## config.mk

```make
export PLATFORM = asap7
export DESIGN_NAME = mem_access_ctrl
export DESIGN_NICKNAME = d
export VERILOG_FILES = /design/src/rtl/mips_mem_pkg.sv /design/src/rtl/mem_timeout_ctr.sv /design/src/rtl/mem_access_ctrl.sv
export SDC_FILE = /design/constraint.sdc
export NUM_CORES = 1
export LEC_CHECK = 0
export BUFFER_PORTS_ARGS = -buffer_cell BUFx2_ASAP7_75t_R
export CAP_MARGIN = 5
export CORE_ASPECT_RATIO = 0.6
export CORE_MARGIN = 1
export CORE_UTILIZATION = 51
export CORNER = BC
export DETAILED_ROUTE_END_ITERATION = 10
export GPL_ROUTABILITY_DRIVEN = 0
export GPL_TIMING_DRIVEN = 0
export PLACE_DENSITY = 0.81
export SETUP_SLACK_MARGIN = 30.0
export SKIP_CTS_REPAIR_TIMING = 1
export SLEW_MARGIN = 20
export SYNTH_ARGS = -nofsm -noshare
export SYNTH_HDL_FRONTEND = slang
export SYNTH_SLANG_ARGS = --single-unit
```

## constraint.sdc

```tcl
# times in ps, capacitances in fF
create_clock -name clk -period 210 [get_ports clk]
set_clock_uncertainty 15 [all_clocks]
set_input_delay 31.5 -clock clk [delete_from_list [all_inputs] [get_ports clk]]
set_output_delay 31.5 -clock clk [all_outputs]
set_load 5 [all_outputs]
```

## src/rtl/mips_mem_pkg.sv

```systemverilog
// ---------------------------------------------------------------------------
// mips_mem_pkg
// Shared types and constants for the MIPS memory-stage access controller.
//   state_t          : controller states (IDLE, ACCESS)
//   REG_ADDR_W       : register-file address width
//   DATA_W_DEFAULT   : default data/address width
//   ERR_*            : error codes; bit 0 = access error, bit 1 = timeout
//   cmd_illegal()    : true when a memory command cannot be issued
// ---------------------------------------------------------------------------
package mips_mem_pkg;

    localparam int DATA_W_DEFAULT = 32;
    localparam int REG_ADDR_W     = 5;

    typedef enum logic {
        IDLE   = 1'b0,
        ACCESS = 1'b1
    } state_t;

    // One bit per error so the error register maps straight onto the
    // two error pulse outputs.
    localparam logic [1:0] ERR_NONE    = 2'b00;
    localparam logic [1:0] ERR_ACCESS  = 2'b01;
    localparam logic [1:0] ERR_TIMEOUT = 2'b10;

    // A command is illegal if it asks for both a load and a store, or if
    // the word address is not 4-byte aligned.
    function automatic logic cmd_illegal(input logic       rd_cmd,
                                         input logic       wr_cmd,
                                         input logic [1:0] addr_lsb);
        return (rd_cmd && wr_cmd) || (addr_lsb != 2'b00);
    endfunction

endpackage

```

## src/rtl/mem_timeout_ctr.sv

```systemverilog
// ---------------------------------------------------------------------------
// mem_timeout_ctr
// Counts request cycles that pass without an acknowledge.
//   clk      in  clock
//   rst      in  synchronous active-high reset
//   clear    in  force the count to zero (wins over enable)
//   enable   in  increment the count this cycle
//   terminal out count has reached TIMEOUT-1 (last allowed request cycle)
// ---------------------------------------------------------------------------
module mem_timeout_ctr #(
    parameter  int TIMEOUT = 15,
    localparam int CNT_W   = $clog2(TIMEOUT + 1)
) (
    input  logic clk,
    input  logic rst,
    input  logic clear,
    input  logic enable,
    output logic terminal
);

    logic [CNT_W-1:0] count;

    always_ff @(posedge clk) begin
        if (rst || clear) begin
            count <= '0;
        end else if (enable) begin
            count <= count + 1'b1;
        end
    end

    assign terminal = (count == CNT_W'(TIMEOUT - 1));

endmodule

```

## src/rtl/mem_access_ctrl.sv

```systemverilog
// ---------------------------------------------------------------------------
// mem_access_ctrl
// Memory-stage access controller: turns load/store commands into req/ack
// transactions on a variable-latency data memory, stalls the pipeline while
// a transaction is outstanding, and presents a registered writeback bundle.
//
// Ports
//   clk, rst                     clock, synchronous active-high reset
//   in_valid, memread, memwrite,
//   memtoreg, reg_write,
//   alu_result, store_data, rd   instruction from the execute stage
//   stall                        upstream must hold its instruction
//   mem_req, mem_we, mem_addr,
//   mem_wdata                    data-memory request (held while mem_req)
//   mem_ack, mem_rdata           one-cycle completion pulse and read data
//   wb_valid, wb_reg_write,
//   wb_rd, wb_data               writeback bundle (wb_valid is a pulse)
//   access_err, timeout_err      one-cycle error pulses
//
// Handshake: mem_req rises the cycle after a legal command is accepted and
// stays high, with mem_we/mem_addr/mem_wdata frozen, until a cycle in which
// mem_ack is sampled high (the transfer completes in that cycle) or until
// TIMEOUT request cycles have passed without it. mem_ack is ignored whenever
// no request is outstanding. in_valid is only looked at while stall is low.
// ---------------------------------------------------------------------------
module mem_access_ctrl
    import mips_mem_pkg::*;
#(
    parameter int DATA_W  = DATA_W_DEFAULT,
    parameter int TIMEOUT = 15
) (
    input  logic                  clk,
    input  logic                  rst,
    input  logic                  in_valid,
    input  logic                  memread,
    input  logic                  memwrite,
    input  logic                  memtoreg,
    input  logic                  reg_write,
    input  logic [DATA_W-1:0]     alu_result,
    input  logic [DATA_W-1:0]     store_data,
    input  logic [REG_ADDR_W-1:0] rd,
    output logic                  stall,
    output logic                  mem_req,
    output logic                  mem_we,
    output logic [DATA_W-1:0]     mem_addr,
    output logic [DATA_W-1:0]     mem_wdata,
    input  logic                  mem_ack,
    input  logic [DATA_W-1:0]     mem_rdata,
    output logic                  wb_valid,
    output logic                  wb_reg_write,
    output logic [REG_ADDR_W-1:0] wb_rd,
    output logic [DATA_W-1:0]     wb_data,
    output logic                  access_err,
    output logic                  timeout_err
);

    state_t                state;
    logic                  memtoreg_q;
    logic                  reg_write_q;
    logic [REG_ADDR_W-1:0] rd_q;
    logic [1:0]            err_q;
    logic                  in_access;
    logic                  ctr_clear;
    logic                  tc_hit;

    assign in_access = (state == ACCESS);
    // The counter only runs inside ACCESS and restarts on every exit, so
    // each transaction sees a fresh count from its first request cycle.
    assign ctr_clear = !in_access || mem_ack || tc_hit;

    mem_timeout_ctr #(
        .TIMEOUT (TIMEOUT)
    ) u_timeout_ctr (
        .clk      (clk),
        .rst      (rst),
        .clear    (ctr_clear),
        .enable   (in_access),
        .terminal (tc_hit)
    );

    // The error register bits are the error outputs themselves.
    assign {timeout_err, access_err} = err_q;

    // mem_addr, mem_wdata and mem_we double as the latched alu_result,
    // store_data and memwrite for the duration of the access.
    always_ff @(posedge clk) begin
        if (rst) begin
            state        <= IDLE;
            stall        <= 1'b0;
            mem_req      <= 1'b0;
            mem_we       <= 1'b0;
            mem_addr     <= '0;
            mem_wdata    <= '0;
            wb_valid     <= 1'b0;
            wb_reg_write <= 1'b0;
            wb_rd        <= '0;
            wb_data      <= '0;
            err_q        <= ERR_NONE;
            memtoreg_q   <= 1'b0;
            reg_write_q  <= 1'b0;
            rd_q         <= '0;
        end else begin
            wb_valid     <= 1'b0;
            wb_reg_write <= 1'b0;
            err_q        <= ERR_NONE;

            case (state)
                IDLE: begin
                    if (in_valid) begin
                        if (!memread && !memwrite) begin
                            wb_valid     <= 1'b1;
                            wb_data      <= alu_result;
                            wb_reg_write <= reg_write;
                            wb_rd        <= rd;
                        end else if (cmd_illegal(memread, memwrite, alu_result[1:0])) begin
                            wb_valid <= 1'b1;
                            wb_data  <= '0;
                            wb_rd    <= rd;
                            err_q    <= ERR_ACCESS;
                        end else begin
                            mem_we      <= memwrite;
                            mem_addr    <= alu_result;
                            mem_wdata   <= store_data;
                            memtoreg_q  <= memtoreg;
                            reg_write_q <= reg_write;
                            rd_q        <= rd;
                            mem_req     <= 1'b1;
                            stall       <= 1'b1;
                            state       <= ACCESS;
                        end
                    end
                end

                ACCESS: begin
                    // Acknowledge takes priority over the timeout on the
                    // last allowed request cycle.
                    if (mem_ack) begin
                        mem_req      <= 1'b0;
                        stall        <= 1'b0;
                        wb_valid     <= 1'b1;
                        wb_data      <= memtoreg_q ? mem_rdata : mem_addr;
                        wb_reg_write <= reg_write_q;
                        wb_rd        <= rd_q;
                        state        <= IDLE;
                    end else if (tc_hit) begin
                        mem_req  <= 1'b0;
                        stall    <= 1'b0;
                        wb_valid <= 1'b1;
                        wb_data  <= '0;
                        wb_rd    <= rd_q;
                        err_q    <= ERR_TIMEOUT;
                        state    <= IDLE;
                    end
                end

                default: state <= IDLE;
            endcase
        end
    end

endmodule

```

# Word-level counts from Yosys, hierarchy flattened
# Index checks and enable logic that the tools add are counted.
op_classes:
  addsub: 1
  eq_ne: 6
  muxes: 41
  bitwise_logic: 3
  n_reduce_logical: 13
ops:
  columns: ["operator", "count"]
  rows:
  - ["2-to-1 mux 32 bit", 6]
  - ["one-hot mux 32 bit (2 select lines)", 1]
  - ["2-to-1 mux 5 bit", 5]
  - ["2-to-1 mux 1 bit", 21]
  - ["one-hot mux 5 bit (2 select lines)", 1]
  - ["one-hot mux 1 bit (2 select lines)", 4]
  - ["AND reduction 4 bit", 2]
  - ["inequality test 2 bit (second input constant)", 3]
  - ["adder 4 x 1 -> 4 bit (second input constant)", 1]
  - ["== test 4 bit (second input constant)", 1]
  - ["logical OR 1 bit", 4]
  - ["2-to-1 mux 2 bit", 2]
  - ["one-hot mux 2 bit (2 select lines)", 1]
  - ["zero test 1 bit", 3]
  - ["inequality test 3 x 2 -> 1 bit (second input constant)", 1]
  - ["inequality test 3 bit (second input constant)", 1]
  - ["NOT 1 bit", 3]
  - ["AND reduction 3 bit", 1]
  - ["logical AND 1 bit", 2]
  - ["nonzero test 2 bit", 1]
totals:
  regBits: 119
  in_bits: 109
  out_inout_bits: 108
  elab_cells: 78

# Logic depth before layout (Yosys ltp)
depth:
  depth_word: 6
  depth_mapped: 7
  mapped_depth_nobuf: 5

# Hierarchy
# From an unflattened synthesis, not the netlist that was laid out.
unflattened:
  cells_unflattened: 693
  hier_area_um2: 91.883
modules_own_cells:
  columns: ["mod", "instances", "cells_per_inst", "area_each_um2"]
  rows:
  - ["mem_access_ctrl", 1, 669, 88.982]
  - ["mem_timeout_ctr", 1, 24, 2.901]

# Worst setup path after synthesis
# OpenSTA, ideal clock, no wires.
synth_path:
  path_type: "register -> register"
  startpoint: "register state (netlist: in_access)"
  endpoint: "register mem_addr[28]"
  setup_ps: 15.2
  arrival_time_ps: 160.7
  slack_ps: 19.1
  stages_incl_launch_ff: 8
  n_path_buf: 3
  synth_period_minus_slack_ps: 190.9
  path_cell_list: "DFFHQNx1 BUFx3 INVx3 OR4x1 BUFx3 BUFx2 NAND2x1 OA211x2"
synth_between:
  elab_chain_len: 2
synth_rtl:
  columns: ["element", "line", "text"]
  rows:
  - ["start: declaration", "mem_access_ctrl.sv:57", "state_t state;"]
  - ["start signal: assignment", "mem_access_ctrl.sv:88", "state <= IDLE;"]
  - ["start signal: assignment", "mem_access_ctrl.sv:129", "state <= ACCESS;"]
  - ["start signal: assignment", "mem_access_ctrl.sv:144", "state <= IDLE;"]
  - ["NOT 1 bit (no line)", null, null]
  - ["AND reduction 4 bit (no line)", null, null]
  - ["end signal: assignment", "mem_access_ctrl.sv:122", "mem_addr <= alu_result;"]
  - ["end: declaration", "mem_access_ctrl.sv:45", "output logic [DATA_W-1:0] mem_addr,"]
# No other way between the ends.
# A chain may end at the register's enable or synchronous reset.

# Worst setup path in the final report
layout_path:
  startpoint: "register state (netlist: in_access)"
  endpoint: "register mem_addr[5]"
# Same word-level chain as after synthesis.

==> results.py <==
metrics = {
    "run_status": {
        "status": "finished clean",
    },
    "route": {
        "finalWirelength_um": 2670,
        "drtIter0Drc": 178,
        "ant_nets": 0,
        "via_count": 8298,
        "wl_per_cell_um": 2.24,
        "vias_per_cell": 6.95,
        "drc": 0,
        "firstDrtPassIters": 4,
    },
    "floorplan": {
        "die_h_um": 11.6,
        "initial_core_util": 0.519,
        "die_w_um": 18.0,
        "io_pins": 217,
        "placement_rows": 35,
        "fp.coreArea_um2": 151,
        "die-area_um2": 209,
    },
    "placement": {
        "place_inst": 902,
        "hpwl_um": 1570,
        "io_buffers": 216,
    },
    "global_route": {
        "grt_pass1_vias": 6309,
        "grt_usage": 0.117,
        "grt_max_degree": 17,
        "grt_pass1_wl_um": 3120,
        "grt_overflow": 0,
    },
    "timing": {
        "fin_crit_ps": 204,
        "holdWs_ps": 1.69,
        "relSlewSlack": 0.858,
        "slew_violations": 0,
        "tightest_slew_ps": 45.5,
        "setup_viol_count_final": 0,
        "fmax_mhz": 4900,
        "rsz0062_at_grt": "yes",
        "hold_viol_final": 0,
        "fin_tns_setup_ps": 0,
        "fin_crit_sh": 0.972,
    },
    "critical_path": {
        "path_class": "flip-flop to flip-flop",
        "worst_setup_path_end_kind": "flip-flop",
        "arrival_ps": 240,
        "max_stage_delay_ps": 40,
        "cp_cell_sequence": "BUFx6f > INVx5 > OR4x1 > BUFx6f > BUFx6f > BUFx12f > NAND2x1 > OA211x2",
        "r2r_end": "mem_addr[5]",
        "crit_buf_inv": 5,
        "crit_path_start_kind": "flip-flop",
        "path_common_cell": "BUFx6f",
        "crit_family": "buffers and inverters",
        "critPathLaunch": "in_access",
        "cpMaxStageDelayCell": "DFFHQNx1",
        "reg2reg_from": "in_access",
        "crit_cells": 8,
        "cp_max_fo": 8,
        "worstPathRequired_ps": 246,
        "r2r_slack_ps": 6,
        "endpoint": "mem_addr[5]",
        "rr_worst_depth": 8,
    },
    "synth": {
        "synthesis.area_um2": 78.4,
        "ys_seq_area_frac": 0.442,
        "synth_seq_cells": 119,
        "synth_cells": 616,
        "synthesis.nets": 725,
        "yosysWarnings": 1,
        "synth.distinct_cells": 27,
        "syn_area_per_cell_um2": 0.127,
    },
    "cells_and_area": {
        "fillCellCount": 595,
        "syn2layout_area_growth_pct": 63.6,
        "diodes": 0,
        "fin_nets": 1223,
        "post-route-util": 0.849,
        "fin_cells": 1194,
        "drive_gt1_frac": 0.650,
    },
    "clocking": {
        "clock_sinks": 119,
        "clock_tree.root_cell": "BUFx4",
        "cts_tree": "done",
        "clock_latency_ps": 61,
        "cts_buffers": 17,
        "clk_path_buf_depth": 2,
        "h-tree-depth": 4,
        "path_clk_slew_ps": 11,
    },
    "power_and_ir_drop": {
        "powerDensity_nw_per_um2": 20700,
        "total_leakage_power_nw": 96.0,
        "ir_drop_uv": 11300,
    },
    "job": {
        "drv_cap": 0,
    },
    "min_path": {
        "hold_class": "input port to flip-flop",
    },
}
-- state kept, by name, indices dropped and copies added (netlist names), 2 cells and up --
register / flops
u_timeout_ctr.count: 4
wb_data: 32
rd_q: 5
err_q: 2
mem_wdata: 32
wb_rd: 5
mem_addr: 32
-- Yosys cell counts --
cell | n | area share
XOR2x2 | 1 | 0.0020
AO32x1 | 1 | 0.0015
OA211x2 | 103 | 0.15
BUFx6f | 4 | 0.0074
BUFx3 | 15 | 0.017
XNOR2x1 | 1 | 0.0022
AND4x1 | 2 | 0.0026
AO31x2 | 1 | 0.0030
OR3x1 | 13 | 0.014
OR4x1 | 1 | 0.0013
INVx3 | 1 | 0.00093
NAND2x1 | 81 | 0.090
OR5x1 | 1 | 0.0015
AO21x1 | 35 | 0.039
AOI21x1 | 2 | 0.0030
AO221x1 | 31 | 0.058
BUFx2 | 33 | 0.031
OAI21x1 | 1 | 0.0015
DFFHQNx1 | 119 | 0.44
MAJx2 | 1 | 0.0017
NOR2x1 | 4 | 0.0045
AND2x2 | 38 | 0.042
OA21x2 | 7 | 0.0091
INVx1 | 114 | 0.064
AND3x1 | 4 | 0.0045
OR2x2 | 1 | 0.0011
OAI22x1 | 1 | 0.0019
-- how the worst min path moves through the flow --
stage                         startpoint      endpoint  slack [ps]  cells past startpoint
after floorplan                 in_valid      err_q[0]          17                      1
after global placement          wb_rd[0]      wb_rd[0]          27                      2
after detailed placement        wb_rd[0]      wb_rd[0]          28                      2
after CTS                       in_valid      err_q[0]         -29                      2
after global routing       alu_result[3]   mem_addr[3]        -0.5                      4
final                     alu_result[23]  mem_addr[23]           2                      4
-- per-layer routing --
metal / vias up / track usage / wire length [um] / part of all wire
M1: 3061 / - / - / -
M2: 4288 / 0.275 / 869 / 0.33
M3: 779 / 0.208 / 1280 / 0.48
M4: 170 / 0.0531 / 371 / 0.14
M5: 0 / 0.0409 / 153 / 0.057
M6: 0 / 0 / 0 / 0
M7: - / 0 / 0 / 0
-- where the power goes --
group          internal, mW  switching [mW]
logic                 0.303           0.259
registers             0.921          0.0235
clock network         0.770           0.375
total                  1.99           0.658
-- stage by stage --
step	instance area, um^2	worst slack, ps	total power, mW
2_1_floorplan	80.4	20.3	1.25
6_report	128	5.93	2.65
4_1_cts	104	11.2	2.50
3_3_place_gp	98.2	2.26	1.38
3_5_place_dp	98.2	0.193	1.38
5_1_grt	128	4.18	2.69
-- worst reg2reg max path, delay by kind of cell, from the launching register on --
kind                   cells  stage delay [ps]
AO/OA/AOI/OAI              1               21
AND/OR/NAND/NOR            2               39
buffers and inverters      5               80
flip-flops                 1               40
-- cell type report --
class	instances	area (um^2)	area share
timing repair buffer	479	38.2	0.298
multi-input combinational	330	35.4	0.276
sequential	119	34.7	0.271
buffer	52	6.93	0.0540
clock buffer	26	5.69	0.0443
inverter	115	5.09	0.0397
tap	70	2.04	0.0159
clock inverter	3	0.219	0.00170
-- layout by cell type, fill, tap and decap left out, drive strengths merged --
master,synthesis,routed
BUF,52,557
DFFHQN,119,119
INV,115,118
OA211,103,103
NAND2,81,81
AND2,38,38
AO21,35,35
AO221,31,31
OR3,13,13
OA21,7,7
NOR2,4,4
AND3,4,4
AOI21,2,2
AND4,2,2
XNOR2,1,1
OR2,1,1
OR4,1,1
AO31,1,1
XOR2,1,1
OAI21,1,1
AO32,1,1
OAI22,1,1
OR5,1,1
MAJ,1,1
-- cell families after synthesis --
family	after synthesis	share of synthesized area
DFF	119	0.442
buffers and inverters	167	0.119
and+or+nand+nor	145	0.163
xor gates and xnor gates	2	0.00428
AOI/OAI and AO/OA	182	0.270
adders and majority gates	1	0.00167
Power figures use the tool's default switching activity.
